**config.mk**
```make
export PLATFORM = asap7
export DESIGN_NAME = lotr_rst_seq
export DESIGN_NICKNAME = d
export VERILOG_FILES = /design/src/rtl/lotr_rst_seq.sv
export SDC_FILE = /design/constraint.sdc
export NUM_CORES = 1
export LEC_CHECK = 0
export BUFFER_PORTS_ARGS = -buffer_cell BUFx2_ASAP7_75t_R
export CORE_AREA = 1 1 10.7 10.9
export CORNER = TC
export DETAILED_ROUTE_END_ITERATION = 7
export DIE_AREA = 0 0 11.7 11.9
export GPL_ROUTABILITY_DRIVEN = 0
export PLACE_DENSITY = 0.77
export SETUP_SLACK_MARGIN = 20.0
export SYNTH_ARGS = -nofsm -noshare
export SYNTH_HDL_FRONTEND = slang
export SYNTH_SLANG_ARGS = --single-unit
```
**constraint.sdc**
```tcl
# times in ps, capacitances in fF
create_clock -name QClk -period 390 [get_ports QClk]
set_input_delay 78 -clock QClk [delete_from_list [all_inputs] [get_ports QClk]]
set_output_delay 78 -clock QClk [all_outputs]
set_load 2 [all_outputs]
```
**src/rtl/lotr_rst_seq.sv**
```systemverilog
// Reset sequencer and run watchdog for the lotr fabric: resynchronises the board
// reset release, frees cores one by one, and handles software per-core reset pulses.
module lotr_rst_seq #(
   parameter int NUM_CORES   = 4,
   parameter int SYNC_STAGES = 2,
   parameter int STAGGER     = 8,
   parameter int TIMEOUT     = 1000,
   parameter int CNT_W       = 32
) (
   input  logic                 QClk,
   input  logic                 RstQnnnL,
   input  logic                 SwRstReq,
   input  logic [3:0]           SwRstIdx,
   output logic [NUM_CORES-1:0] CoreRstQnnnH,
   output logic                 AllOutOfRst,
   output logic                 SwRstBusy,
   output logic                 SwRstErr,
   output logic                 Timeout,
   output logic [CNT_W-1:0]     RunCycles
);

   localparam int SCW = (STAGGER > 1) ? $clog2(STAGGER) : 1;
   localparam logic [SCW-1:0]       STG_LAST  = SCW'(STAGGER - 1);
   localparam logic [3:0]           LAST_CORE = 4'(NUM_CORES - 1);
   localparam logic [4:0]           NUM_C5    = 5'(NUM_CORES);
   localparam logic [CNT_W-1:0]     TO_VAL    = CNT_W'(TIMEOUT);
   localparam logic [NUM_CORES-1:0] BIT0      = NUM_CORES'(1'b1);

   typedef enum logic [1:0] {ST_HOLD, ST_RELEASE, ST_RUN} state_t;

   state_t                 state_q, state_d;
   logic [SYNC_STAGES-1:0] sync_q;
   logic [NUM_CORES-1:0]   core_rst_q, core_rst_d;
   logic                   all_out_q, all_out_d;
   logic                   busy_q, busy_d;
   logic                   err_q, err_d;
   logic                   timeout_q, timeout_d;
   logic [CNT_W-1:0]       run_q, run_d;
   logic [SCW-1:0]         cnt_q, cnt_d;
   logic [3:0]             rel_idx_q, rel_idx_d;
   logic [3:0]             sw_idx_q, sw_idx_d;
   logic                   sw_ok_s;

   // Release synchroniser: reset is asserted asynchronously, released through the chain
   always_ff @(posedge QClk or negedge RstQnnnL) begin
      if (!RstQnnnL) begin
         sync_q <= '0;
      end else begin
         sync_q <= {sync_q[SYNC_STAGES-2:0], 1'b1};
      end
   end

   // State and output registers
   always_ff @(posedge QClk or negedge RstQnnnL) begin
      if (!RstQnnnL) begin
         state_q    <= ST_HOLD;
         core_rst_q <= '1;
         all_out_q  <= 1'b0;
         busy_q     <= 1'b0;
         err_q      <= 1'b0;
         timeout_q  <= 1'b0;
         run_q      <= '0;
         cnt_q      <= '0;
         rel_idx_q  <= 4'd0;
         sw_idx_q   <= 4'd0;
      end else begin
         state_q    <= state_d;
         core_rst_q <= core_rst_d;
         all_out_q  <= all_out_d;
         busy_q     <= busy_d;
         err_q      <= err_d;
         timeout_q  <= timeout_d;
         run_q      <= run_d;
         cnt_q      <= cnt_d;
         rel_idx_q  <= rel_idx_d;
         sw_idx_q   <= sw_idx_d;
      end
   end

   // Sequencing, software pulses and watchdog next-state
   always_comb begin
      state_d    = state_q;
      core_rst_d = core_rst_q;
      all_out_d  = all_out_q;
      busy_d     = busy_q;
      timeout_d  = timeout_q;
      run_d      = run_q;
      cnt_d      = cnt_q;
      rel_idx_d  = rel_idx_q;
      sw_idx_d   = sw_idx_q;
      sw_ok_s    = SwRstReq && (state_q == ST_RUN) && !busy_q && ({1'b0, SwRstIdx} < NUM_C5);
      err_d      = SwRstReq && !sw_ok_s;

      case (state_q)
         ST_HOLD: begin
            if (sync_q[SYNC_STAGES-1]) begin
               // Core 0 is freed on the same edge that leaves HOLD
               core_rst_d = core_rst_q & ~BIT0;
               cnt_d      = '0;
               rel_idx_d  = 4'd1;
               if (NUM_CORES == 1) begin
                  state_d   = ST_RUN;
                  all_out_d = 1'b1;
               end else begin
                  state_d = ST_RELEASE;
               end
            end else begin
               state_d = ST_HOLD;
            end
         end
         ST_RELEASE: begin
            if (cnt_q == STG_LAST) begin
               core_rst_d = core_rst_q & ~(BIT0 << rel_idx_q);
               cnt_d      = '0;
               rel_idx_d  = rel_idx_q + 4'd1;
               if (rel_idx_q == LAST_CORE) begin
                  state_d   = ST_RUN;
                  all_out_d = 1'b1;
               end else begin
                  state_d = ST_RELEASE;
               end
            end else begin
               cnt_d = cnt_q + SCW'(1'b1);
            end
         end
         ST_RUN: begin
            if (run_q != '1) begin
               run_d = run_q + CNT_W'(1'b1);
            end else begin
               run_d = run_q;
            end
            if ((TIMEOUT != 0) && (run_d == TO_VAL)) begin
               timeout_d = 1'b1;
            end else begin
               timeout_d = timeout_q;
            end
            if (busy_q) begin
               if (cnt_q == STG_LAST) begin
                  core_rst_d = core_rst_q & ~(BIT0 << sw_idx_q);
                  busy_d     = 1'b0;
                  all_out_d  = 1'b1;
               end else begin
                  cnt_d = cnt_q + SCW'(1'b1);
               end
            end else if (sw_ok_s) begin
               core_rst_d = core_rst_q | (BIT0 << SwRstIdx);
               busy_d     = 1'b1;
               all_out_d  = 1'b0;
               cnt_d      = '0;
               sw_idx_d   = SwRstIdx;
            end else begin
               cnt_d = cnt_q;
            end
         end
         default: begin
            state_d = ST_HOLD;
         end
      endcase
   end

   assign CoreRstQnnnH = core_rst_q;
   assign AllOutOfRst  = all_out_q;
   assign SwRstBusy    = busy_q;
   assign SwRstErr     = err_q;
   assign Timeout      = timeout_q;
   assign RunCycles    = run_q;

endmodule

```
After elaboration in Yosys (flattened, before gate mapping). Index checks and enable logic that the tools add are counted.

Register bits: 55. Bits of input ports: 7. Output and inout port bits: 40. Word-level logic and storage cells: 87.

Add/subtract/negate cells: 3. Order comparisons: 1. Eq/ne operators: 12. Shift operators: 3. Multiplexer cells: 30. Bitwise gates (word level): 8. Reduce and logical (&&, ||, !) cells: 18.

Operators with widths (count): $mux 32 (2); $add 32x1->32 const B (1); $eq 32x10->1 const B (1); $ne 32x32->1 const B (1); $mux 4 (6); $mux 3 (5); $reduce_and 5->1 (3); $pmux 4 s3 (1); $shl 1x4->4 const A (3); $mux 1 (10); $pmux 3 s3 (1); $and 4x4->4 (2); $not 4->4 (2); $pmux 4 s2 (1); $ne 2x2->1 const B (3); $ne 3x3->1 const B (2); $pmux 2 s3 (1); $reduce_and 3->1 (2); $add 4x1->4 const B (1); $eq 4x2->1 const B (1); $logic_and 1x1->1 (4); $lt 4x3->1 const B (1); $mux 2 (2); $or 4x4->4 (1); other kinds (13) (18).

Depth between registers and ports, before layout. Gate-level depths: netlist (run 1).

Depth in word-level cells: 7. Gate-level depth with buffers: 9. Gate-level depth less buffers: 7.

Worst setup path after synthesis (run 1). Ideal clock, no wire load.

Path kind: reg2reg. Start: register run_q[3] (netlist: RunCycles[3]). End: register timeout_q (netlist: Timeout). Setup time: 23.8 ps. Arrival time: 370.9 ps. Data required time: 366.2 ps. Path slack: -4.6 ps. Cell stages (with the launch flop): 10. Path buffers: 2. Clock period less this slack: 394.6 ps. Path through: DFFASRHQNx1 OR5x1 BUFx3 OR3x1 BUFx6f OR4x1 XNOR2x1 OR5x1 OR4x1 OAI21x1.

Cells in the longest elaborated chain, start to end: 5. Elaborated cells between the ends (all ways): 6. Classes of those cells: 1 x add/sub; 2 x eq/ne; 2 x mux; 1 x reduce/logical.

RTL lines: start, declared (RTL line 38) `logic [CNT_W-1:0] run_q, run_d;`; start signal, assigned (RTL line 73) `run_q <= run_d;`; $add 32x1->32 or $ne 32x32->1 (tied branches) (RTL line 128, 127); $mux 32 * (RTL line 127) `if (run_q != '1) begin`; $mux 32 * (RTL line 94) `case (state_q)`; $eq 32x10->1 * (RTL line 132) `if ((TIMEOUT != 0) && (run_d == TO_VAL)) begin`; $reduce_and 2->1 (no line) *; end signal, assigned (RTL line 72) `timeout_q <= timeout_d;`; end, declared (RTL line 37) `logic timeout_q, timeout_d;`.

Every way passes the cells marked *; elsewhere a longest branch is shown, timed or not. The select of a mux whose other input is x is not followed. A chain may end at the register's enable or synchronous reset.

Worst setup path after layout (run 1).
Start: register run_q[4] (netlist: RunCycles[4]). End: register timeout_q (netlist: Timeout).

Same word-level chain as after synthesis.

==> Flow_metrics.wiki, run 1 <==
{| class="wikitable"
! Metric !! Value
|-
| Result of the run || complete, no violations
|-
| Critical path capture point type || flip-flop
|-
| Part of the Yosys area used for sequential elements || about 43%
|-
| Maximum net fanout on the critical path || 5
|-
| Power per Cell Area || roughly 7300 nW/um2
|-
| Placed Area || ~58 um2
|-
| Async set or reset register ratio after synthesis || 100%
|-
| H-tree level count || 2
|-
| Slew Limit Headroom || 44.1%
|-
| Synth Instances || between 300 and 400
|-
| Maximum vdd drop || between 0.003 and 0.004 V
|-
| Critical path's slowest cell || DFFASRHQNx1
|-
| Critical path launch point || RunCycles[4]
|-
| Post-detailed-placement half-perimeter wirelength || 756 um
|-
| Worst Setup Start Kind || flip-flop
|-
| Overall Global Routing Usage || 8.95%
|-
| Final standard cell area without fillers || around 60 um2
|-
| Worst EP arrival || a little over 400 ps
|-
| Synth Area per Inst || 0.137 um2
|-
| Setup slack of the most critical reg-to-reg path || between 15 and 20 ps
|-
| Share of the clock period used by the worst path after layout || ~95%
|-
| Vias per Instance || between 6 and 7
|-
| Area fraction of the dominant cell type after synthesis || 42.9%
|-
| Number of buffers on the longest clock path || 2
|-
| Largest clock skew in the final design || ~7.4 ps
|-
| Number of distinct library cells after synthesis || 31
|-
| #FFs+latches synth || 55
|-
| Vias in the first global route || between 3,000 and 4,000
|-
| Starting Density || a little over 50%
|-
| Nets || just under 500
|-
| Fraction of final layout cells with drive strength greater than 1 || approximately 33%
|-
| Die ar. || between 100 and 150 um2
|-
| Final period demand of the worst path || 372 ps
|-
| Die extent in y || ~12 um
|-
| Cell types occupying the most area after synthesis || DFFASRHQNx1 (43%), OA21x2 (6.9%), OR3x1 (6.3%), OAI21x1 (5.5%), INVx1 (5.0%)
|-
| Start-to-end type of the worst setup path || reg -> reg
|-
| Combined area of all synthesized cells || between 40 and 50 um2
|-
| CTS Root Buffer Type || BUFx2
|-
| Largest area contributor in the synthesized netlist || DFFASRHQNx1
|-
| Die Wd || 11.7 um
|-
| Number of top-level pins || between 40 and 50
|-
| Most instantiated flip-flop cell in the synthesis netlist || DFFASRHQNx1
|-
| Number of clock buffers inserted by TritonCTS || 5
|-
| Core Footprint || around 94 um2
|-
| Overall Power || 0.000435 W
|-
| Leakage power of the design || approximately 52 nW
|-
| Diodes inserted || 0
|-
| Standard-cell rows || 36
|-
| Least-Margin Pin Slew || about 180 ps
|-
| Crit path capture || Timeout
|-
| Hold buffer count at CTS || 0
|-
| Final routed wire length divided by cell count || between 1.5 and 2 um
|-
| Maximum number of pins on one net before global-route repair || 38
|-
| Clock Latency Late Sink || 60 ps
|-
| Largest stage delay on the critical path || 69 ps
|-
| Top sig layer || M5
|-
| Required @ worst endpoint || around 430 ps
|-
| TritonCTS clock tree || built
|-
| Wirelength, routed || ~1.0 mm
|-
| Amount of wire on M3 after detailed routing || 531 um
|-
| Type of the worst min-delay path || in -> reg
|-
| Final Slew Violations || 0
|-
| Final standard cell utilization of the core || 63.3%
|-
| Post-placement worst setup slack || approximately 10 ps
|-
| Worst Slack Setup Final || about 18 ps
|-
| Buffers on Ports || 46
|-
| Global-route wire length before repair || 1.63 mm
|-
| End of the worst register-to-register path || Timeout
|-
| Number of DRC markers in iteration 0 || just over 80
|-
| Fill cell total of the finished layout || ~550
|-
| Worst-path cell chain || OR5x1, OR3x1, BUFx2, OR3x1, XNOR2x2, OR5x1, OR4x1, OAI21x1
|-
| Vias after detailed routing || about 3,800
|-
| Reg2reg path depth || 8
|-
| Num Clock Sinks || 55
|-
| Peak Freq || ~2.7 GHz
|-
| Commonest cells after routing, fill and taps aside || TIEHIx1 (56), INVx1 (56), DFFASRHQNx1 (55)
|-
| Hold Vio Cnt, Final || 0
|-
| Setup_tns || 0 ps
|-
| Detailed-routing iteration count for the pre-antenna-repair pass || 3
|-
| DR DRC count || 0
|-
| Overflow after GRT || 0
|-
| Area delta synth->final || 22.1%
|-
| Number of warnings issued by yosys || 1
|-
| Finish-stage setup viols || 0
|-
| Number of nets with antenna violations after detailed routing || 0
|-
| Clock-pin slew on the worst setup and hold paths || approximately 50 ps
|-
| Worst flop-to-flop path startpoint || RunCycles[4]
|-
| Setup repair after global routing missed its margin || true
|-
| Number of max-cap violations || 0
|-
| Routed length on M2 || around 340 um
|-
| WL M4 || 99 um
|}
[per-stage QoR]
stage,std cells,hold slack [ps]
6_report,561,35.7
4_1_cts,559,34.5
3_3_place_gp,547,47.0
2_1_floorplan,411,46.6
3_5_place_dp,547,47.9
5_1_grt,561,31.3
[routing by layer]
| layer | vias up | GRT usage, % |
|---|---|---|
| M5 | 0 | 1.89 |
| M6 | 0 | 0 |
| M4 | 27 | 2.57 |
| M2 | 2086 | 18.9 |
| M1 | 1430 | - |
| M3 | 231 | 20.0 |
| M7 | - | 0 |
[where the power goes]
group	switching, W	total, W	internal [W]
registers	0.0000296	0.000180	0.000150
logic	0.0000922	0.000177	0.0000848
clock network	0.0000520	0.0000780	0.0000260
total	0.000174	0.000435	0.000261
[cells in the mapped netlist, types with 4 or more instances]
| master | count |
|---|---|
| OR2x2 | 6 |
| OA22x2 | 4 |
| OAI21x1 | 23 |
| OR5x1 | 7 |
| OR3x1 | 35 |
| INVx1 | 56 |
| AND2x2 | 6 |
| NOR2x1 | 12 |
| AOI21x1 | 5 |
| OR4x1 | 20 |
| NAND2x1 | 14 |
| BUFx2 | 12 |
| XNOR2x2 | 14 |
| AND3x1 | 6 |
| AO21x1 | 22 |
| AND4x1 | 5 |
| OA21x2 | 33 |
| DFFASRHQNx1 | 55 |
[worst max-delay path: cells and delay by family, from the launching register on]
family          cells  cell delay (ps)
simple gates        5              211
flops               1               69
buf+inv             1               32
xor+xnor            1               29
compound gates      1               13
[cell families (layout without fill, tap and decap cells)]
logic type             count (synthesis)  in the layout  synth area share [%]
AND/OR/NAND/NOR                      117            117                  22.9
AO/OA/AOI/OAI                         94             94                  20.6
buffers and inverters                 72            150                  7.85
flip-flops                            55             55                  42.9
XOR/XNOR                              17             17                  5.63
other                                  1             56                0.0899
[area by class of cell]
| type | count | area [um2] | share of cell area (%) |
|---|---|---|---|
| Tap cell | 72 | 2.10 | 3.53 |
| Inverter | 56 | 2.45 | 4.12 |
| Timing Repair Buffer | 86 | 6.93 | 11.7 |
| Tie cell | 56 | 2.45 | 4.12 |
| Sequential cell | 55 | 20.8 | 35.1 |
| Clock buffer | 7 | 0.612 | 1.03 |
| Multi-Input combinational cell | 228 | 23.9 | 40.3 |
| Clock inverter | 1 | 0.102 | 0.172 |
[sequential cells by signal (all words and copies together), names as in the netlist]
| signal | count |
|---|---|
| RunCycles | 32 |
| CoreRstQnnnH | 4 |
| rel_idx_q | 4 |
| sw_idx_q | 4 |
| cnt_q | 3 |
| state_q | 2 |
| sync_q | 2 |
| AllOutOfRst | 1 |
| SwRstBusy | 1 |
| SwRstErr | 1 |
| Timeout | 1 |
[worst min-delay path by stage]
| stage | depth (start not counted) | endpoint | slack [ps] | start |
|---|---|---|---|---|
| floorplan | 1 | sync_q[1] | 47 | sync_q[0] |
| global placement | 1 | sync_q[1] | 47 | sync_q[0] |
| detailed placement | 1 | sync_q[1] | 48 | sync_q[0] |
| CTS | 2 | sw_idx_q[0] | 34 | SwRstIdx[0] |
| global route | 2 | sw_idx_q[0] | 31 | SwRstIdx[0] |
| finish | 2 | sw_idx_q[0] | 36 | SwRstIdx[0] |
[repair_timing]
item,4_1_cts,5_1_grt
setup buffers,2,3
pin swaps,4,2
setup endpoints to repair,1,3
resized for setup,0,1
gates cloned,2,0
(Power assumes the default switching activity.)
==> run 2, diff against run 1 <==
CORE_AREA = 1 1 9 13.1   (was 1 1 10.7 10.9)
DIE_AREA = 0 0 10 14.1   (was 0 0 11.7 11.9)
PLACE_DENSITY = 0.76   (was 0.77)
==> run 2 against run 1 <==
  * Critical path depth is the same
  * Critical endpoint unchanged
  * Worst setup slack gained 0.29 ps
  * Clock skew shrank 2.1 ps
  * Via count grew 0.29%
  * Combinational power grew 2%
  * Highest routed layer unchanged
  * Cell count grew 2.7%
  * Clock-buffer cell count is the same
  * Register-to-register slack is essentially flat
==> Flow_metrics.wiki, run 2 (synthesis results as in run 1) <==
{| class="wikitable"
! Metric !! Value
|-
| Peak Freq || 2.69 GHz (about the same)
|-
| P_int || 0.000280 W (was 0.000261 W)
|-
| Worst EP arrival || 414 ps (about the same)
|-
| Least-Margin Pin Slew || 128 ps (was 179 ps)
|-
| Clock-pin slew on the worst setup and hold paths || 30 ps (was 49 ps)
|-
| Number of top-level pins || 47 (unchanged)
|-
| Maximum number of pins on one net before global-route repair || 25 (was 38)
|-
| Switching share of power || 38.2% (was 40.0%)
|-
| Setup repair after global routing missed its margin || true (unchanged)
|-
| Hold Vio Cnt, Final || 0 (unchanged)
|-
| Num Clock Sinks || 55 (unchanged)
|-
| Area delta synth->final || 23.4% (was 22.1%)
|-
| Vias in the first global route || 3,605 (was 3,502)
|-
| DR DRC count || 0 (unchanged)
|-
| Standard-cell rows || 44 (was 36)
|-
| Die Wd || 10 um (was 11.7 um)
|-
| Number of nets with antenna violations after detailed routing || 0 (unchanged)
|-
| Final Slew Violations || 0 (unchanged)
|-
| Slew Limit Headroom || 60.1% (was 44.1%)
|-
| Worst Setup Start Kind || flip-flop (unchanged)
|-
| TritonCTS clock tree || built (unchanged)
|-
| Critical path capture point type || flip-flop (unchanged)
|-
| Placed Area || 58.8 um2 (was 58.2 um2)
|-
| Leakage power of the design || 52.2 nW (was 51.9 nW)
|-
| Die ar. || 141 um2 (was 139 um2)
|-
| Number of clock buffers inserted by TritonCTS || 5 (unchanged)
|-
| Type of the worst min-delay path || in -> async (was in -> reg)
|-
| Diodes inserted || 0 (unchanged)
|-
| Sequential share of power || 39.4% (was 41.4%)
|-
| Overall Power || 0.000453 W (was 0.000435 W)
|-
| Relative contribution of combinational cells to total power || 40.0% (was 40.7%)
|-
| Final standard cell utilization of the core || 63.7% (was 63.3%)
|-
| Finish-stage setup viols || 0 (unchanged)
|-
| Hold buffer count at CTS || 0 (unchanged)
|-
| Number of max-cap violations || 0 (unchanged)
|-
| Die extent in y || 14.1 um (was 11.9 um)
|-
| Nets || 495 (unchanged)
|-
| Final standard cell area without fillers || 60.1 um2 (was 59.4 um2)
|-
| Portion of total power attributed to the clock network || 20.6% (was 17.9%)
|-
| Vias after detailed routing || 3,785 (was 3,774)
|-
| Buffers on Ports || 46 (unchanged)
|-
| CTS Root Buffer Type || BUFx4 (was BUFx2)
|-
| Number of DRC markers in iteration 0 || 69 (was 81)
|-
| Worst hold slack after final layout || 29.6 ps (was 35.7 ps)
|-
| Maximum net fanout on the critical path || 7 (was 5)
|-
| Commonest cells after routing, fill and taps aside || TIEHIx1 (56), INVx1 (56), DFFASRHQNx1 (55) (unchanged)
|-
| Final routed wire length divided by cell count || 1.82 um (was 1.78 um)
|-
| WL M4 || 100 um (was 99 um)
|-
| Final period demand of the worst path || 372 ps (about the same)
|-
| Power per Cell Area || 7550 nW/um2 (was 7320 nW/um2)
|-
| Start-to-end type of the worst setup path || reg -> reg (unchanged)
|-
| H-tree level count || 2 (unchanged)
|-
| Maximum vdd drop || 0.00243 V (was 0.00313 V)
|-
| Fraction of final layout cells with drive strength greater than 1 || 32.8% (was 32.9%)
|-
| Vias per Instance || 6.57 (was 6.73)
|-
| Number of buffers on the longest clock path || 2 (unchanged)
|-
| Wirelength, routed || 1.05 mm (was 1.00 mm)
|-
| Amount of wire on M3 after detailed routing || 580 um (was 531 um)
|-
| Post-detailed-placement half-perimeter wirelength || 808 um (was 756 um)
|-
| Setup_tns || 0 ps (unchanged)
|-
| Result of the run || complete, no violations (unchanged)
|-
| Detailed-routing iteration count for the pre-antenna-repair pass || 4 (was 3)
|-
| Largest register FFs || 32 (unchanged)
|-
| Largest clock skew in the final design || 5.30 ps (was 7.36 ps)
|-
| Required @ worst endpoint || 432 ps (about the same)
|-
| Core Footprint || 94.3 um2 (was 94.0 um2)
|-
| Starting Density || 51.6% (was 51.8%)
|-
| Global-route wire length before repair || 1.68 mm (was 1.63 mm)
|-
| Routed length on M2 || 325 um (was 340 um)
|-
| Overall Global Routing Usage || 9.32% (was 8.95%)
|-
| Share of the clock period used by the worst path after layout || 95.3% (was 95.4%)
|-
| Overflow after GRT || 0 (unchanged)
|-
| Total net switching power || 0.000173 W (was 0.000174 W)
|-
| Clock Latency Late Sink || 60 ps (about the same)
|}
[run 2: cell count changes in the layout (fill, tap and decap cells not counted), sizes merged]
cell / previous run / this run
INV: 57 / 56
[run 2: power by group through the flow]
stage | registers (W) | clock network (W) | logic [W]
global placement | 0.000182 | 0 | 0.000179
global route | 0.000180 | 0.0000994 | 0.000189
floorplan | 0.000182 | 0 | 0.000135
detailed placement | 0.000182 | 0 | 0.000180
finish | 0.000179 | 0.0000934 | 0.000181
CTS | 0.000178 | 0.0000947 | 0.000181
[run 2: cell type report]
cell class                 instances  area (um2)
clock buffer                       7       0.889
sequential                        55        20.8
timing repair buffer              86        6.91
inverter                          56        2.45
tap                               88        2.57
multi-input combinational        228        23.9
fill                             549        34.2
tie                               56        2.45
[run 2: worst paths after layout]
kind                                 endpoint  slack, ps  cells past startpoint         start
worst max-delay path                  Timeout         18                      8  RunCycles[1]
worst min-delay path            RunCycles[17]         30                      1      RstQnnnL
min in group QClk                    SwRstErr         40                      3      SwRstReq
max in group asynchronous        RunCycles[7]        273                      2      RstQnnnL
worst max register to register        Timeout         18                      8  RunCycles[1]
worst min register to register      sync_q[1]         46                      1     sync_q[0]
[run 2: metal layers]
metal / GRT usage (%) / vias to the layer above / share of wire [%]
M6: 0 / 0 / 0
M5: 3.31 / 0 / 4.0
M1: - / 1429 / -
M2: 17.9 / 2069 / 31
M4: 2.15 / 42 / 9.5
M3: 21.5 / 245 / 55
M7: 0 / - / 0
[run 2: stage by stage]
| stage | setup WS [ps] | std cells |
|---|---|---|
| 2_1_floorplan | -3.32 | 411 |
| 3_3_place_gp | 16.1 | 565 |
| 3_5_place_dp | 14.3 | 565 |
| 4_1_cts | 20.5 | 576 |
| 5_1_grt | 9.19 | 576 |
| 6_report | 18.2 | 576 |
[run 2: what timing repair did]
action,in CTS,in global routing
resized for setup,1,0
setup buffers,3,0
pin swaps,3,4
endpoints found under the setup margin,1,1
cloned,1,0
[run 2: worst max-delay path, cell delays in order, from the launching register on]
cell and delay [ps]:
DFFASRHQNx1 65, OR5x1 53, OR3x1 44, BUFx6f 27, OR4x1 38, XNOR2x2 28, OR5x1 45, OR4x1 40
OAI21x1 13
==> run 3, diff against run 2 <==
RECOVER_POWER = 25   (was not set)
==> run 3 against run 2 <==
  * Hold slack got worse by 0.12 ps
  * Combinational power hardly changed
  * Core utilization about the same
  * Sequential share of layout area hardly changed
  * Via count did not move
  * Clock power hardly changed
  * Critical path depth stayed put
  * Clock-buffer cell count stayed put
  * Worst setup slack did not move
  * Die area is the same
  * Largest power group unchanged
  * Highest routed layer unchanged
==> Flow_metrics.wiki, run 3 (synthesis results as in run 1) <==
{| class="wikitable"
! Metric !! Value
|-
| Result of the run || complete, no violations (unchanged)
|-
| H-tree level count || 2 (unchanged)
|-
| Die ar. || 141 um2 (unchanged)
|-
| Worst EP arrival || 414 ps (about the same)
|-
| Detailed-routing iteration count for the pre-antenna-repair pass || 4 (unchanged)
|-
| Clock-pin slew on the worst setup and hold paths || 30 ps (about the same)
|-
| Critical path launch point || RunCycles[1] (unchanged)
|-
| Largest register FFs || 32 (unchanged)
|-
| Critical path's slowest cell || DFFASRHQNx1 (unchanged)
|-
| Largest clock skew in the final design || 5.30 ps (unchanged)
|-
| Number of buffers on the longest clock path || 2 (unchanged)
|-
| Peak Freq || 2.69 GHz (unchanged)
|-
| Hold Vio Cnt, Final || 0 (unchanged)
|-
| Core Footprint || 94.3 um2 (unchanged)
|-
| Diodes inserted || 0 (unchanged)
|-
| Number of max-cap violations || 0 (unchanged)
|-
| Standard-cell rows || 44 (unchanged)
|-
| Top sig layer || M5 (unchanged)
|-
| Vias in the first global route || 3,605 (unchanged)
|-
| Number of top-level pins || 47 (unchanged)
|-
| Number of DRC markers in iteration 0 || 69 (unchanged)
|-
| Amount of wire on M3 after detailed routing || 580 um (unchanged)
|-
| Fraction of final layout cells with drive strength greater than 1 || 32.8% (unchanged)
|-
| Power per Cell Area || 7550 nW/um2 (about the same)
|-
| Portion of total power attributed to the clock network || 20.6% (about the same)
|-
| Switching share of power || 38.2% (about the same)
|-
| Worst Setup Start Kind || flip-flop (unchanged)
|-
| Finish-stage setup viols || 0 (unchanged)
|-
| Vias after detailed routing || 3,785 (unchanged)
|-
| Required @ worst endpoint || 432 ps (about the same)
|-
| Leakage power of the design || 52.2 nW (about the same)
|-
| Worst hold slack after final layout || 29.5 ps (was 29.6 ps)
|-
| Wirelength, routed || 1.05 mm (unchanged)
|-
| Start-to-end type of the worst setup path || reg -> reg (unchanged)
|-
| Worst flop-to-flop path startpoint || RunCycles[1] (unchanged)
|-
| Slew Limit Headroom || 60.2% (was 60.1%)
|-
| Relative contribution of combinational cells to total power || 40.0% (about the same)
|-
| Worst Slack Setup Final || 18.2 ps (unchanged)
|-
| CTS Root Buffer Type || BUFx4 (unchanged)
|-
| Nets || 495 (unchanged)
|-
| Number of nets with antenna violations after detailed routing || 0 (unchanged)
|-
| Num Clock Sinks || 55 (unchanged)
|-
| Largest stage delay on the critical path || 65 ps (about the same)
|-
| Maximum net fanout on the critical path || 7 (unchanged)
|-
| Share of the clock period used by the worst path after layout || 95.3% (unchanged)
|-
| CP delay by family, top || simple AND/OR/NAND/NOR gates (unchanged)
|-
| Starting Density || 51.6% (unchanged)
|-
| Final routed wire length divided by cell count || 1.82 um (unchanged)
|-
| Worst-path cell chain || OR5x1, OR3x1, BUFx6f, OR4x1, XNOR2x2, OR5x1, OR4x1, OAI21x1 (unchanged)
|-
| Fill cell total of the finished layout || 550 (was 549)
|-
| Total net switching power || 0.000173 W (about the same)
|-
| Overall Power || 0.000453 W (about the same)
|-
| P_int || 0.000280 W (about the same)
|-
| Area delta synth->final || 23.4% (about the same)
|-
| Die extent in y || 14.1 um (unchanged)
|-
| DR DRC count || 0 (unchanged)
|-
| Sequential share of power || 39.4% (about the same)
|-
| Critical path capture point type || flip-flop (unchanged)
|-
| WL M4 || 100 um (unchanged)
|-
| Overflow after GRT || 0 (unchanged)
|-
| Maximum number of pins on one net before global-route repair || 25 (unchanged)
|-
| Final standard cell utilization of the core || 63.7% (about the same)
|-
| Number of clock buffers inserted by TritonCTS || 5 (unchanged)
|-
| Post-detailed-placement half-perimeter wirelength || 808 um (unchanged)
|-
| Final period demand of the worst path || 372 ps (unchanged)
|-
| Routed length on M2 || 325 um (unchanged)
|-
| Least-Margin Pin Slew || 127 ps (was 128 ps)
|-
| Number of buffer and inverter instances along the worst setup path || 1 (unchanged)
|-
| Setup repair after global routing missed its margin || true (unchanged)
|-
| Final Slew Violations || 0 (unchanged)
|-
| Overall Global Routing Usage || 9.32% (unchanged)
|-
| Type of the worst min-delay path || in -> async (unchanged)
|-
| Die Wd || 10 um (unchanged)
|-
| Buffers on Ports || 46 (unchanged)
|-
| Maximum vdd drop || 0.00243 V (about the same)
|-
| Commonest cells after routing, fill and taps aside || TIEHIx1 (56), INVx1 (56), DFFASRHQNx1 (55) (unchanged)
|-
| Clock Latency Late Sink || 60 ps (about the same)
|-
| Vias per Instance || 6.57 (unchanged)
|-
| Post-placement worst setup slack || 14.3 ps (unchanged)
|-
| Global-route wire length before repair || 1.68 mm (unchanged)
|-
| TritonCTS clock tree || built (unchanged)
|}
run 3: cell types whose count changed in the layout (fill, tap and decap cells not counted):
cell,previous run,this run
BUFx3,39,38
BUFx2,46,47
run 3: path summary, 6_finish.rpt:
kind / to / slack, ps / cells past startpoint
min in group QClk: SwRstErr / 40 / 3
setup reg to reg: Timeout / 18 / 8
hold / removal: RunCycles[17] / 29 / 1
hold reg to reg: sync_q[1] / 46 / 1
setup / recovery: Timeout / 18 / 8
max in group asynchronous: RunCycles[26] / 269 / 2
run 3: per-stage QoR:
step / TNS [ps] / instances / instance area, um2
2_1_floorplan: -3.32 / 411 / 51.1
3_3_place_gp: 0 / 565 / 58.8
3_5_place_dp: 0 / 565 / 58.8
4_1_cts: 0 / 576 / 60.1
5_1_grt: 0 / 576 / 60.0
6_report: 0 / 576 / 60.0
run 3: power by group through the flow:
stage,Clock (W),Sequential [W],Combinational [W]
floorplan,0,0.000182,0.000135
global placement,0,0.000182,0.000179
detailed placement,0,0.000182,0.000180
CTS,0.0000947,0.000178,0.000181
global route,0.0000994,0.000180,0.000189
finish,0.0000934,0.000179,0.000181
run 3: layout make-up:
class                   instances  area [um2]  area share (%)
well taps                      88        2.57            4.27
inverters                      56        2.45            4.08
flip-flops and latches         55        20.8            34.7
multi-input cells             228        23.9            39.9
clock buffers                   7       0.889            1.48
repair buffers                 86        6.90            11.5
tie cells                      56        2.45            4.08
run 3: routing by layer:
layer | track usage [%] | vias to the layer above
M3 | 21.5 | 245
M2 | 17.9 | 2069
M6 | 0 | 0
M7 | 0 | -
M1 | - | 1429
M4 | 2.15 | 42
M5 | 3.31 | 0
run 3: what timing repair did:
item	4_1_cts	5_1_grt
gates cloned	1	0
setup endpoints to repair	1	1
pin swaps	3	4
setup buffers	3	0
hold buffers	0	0
resized for setup	1	0
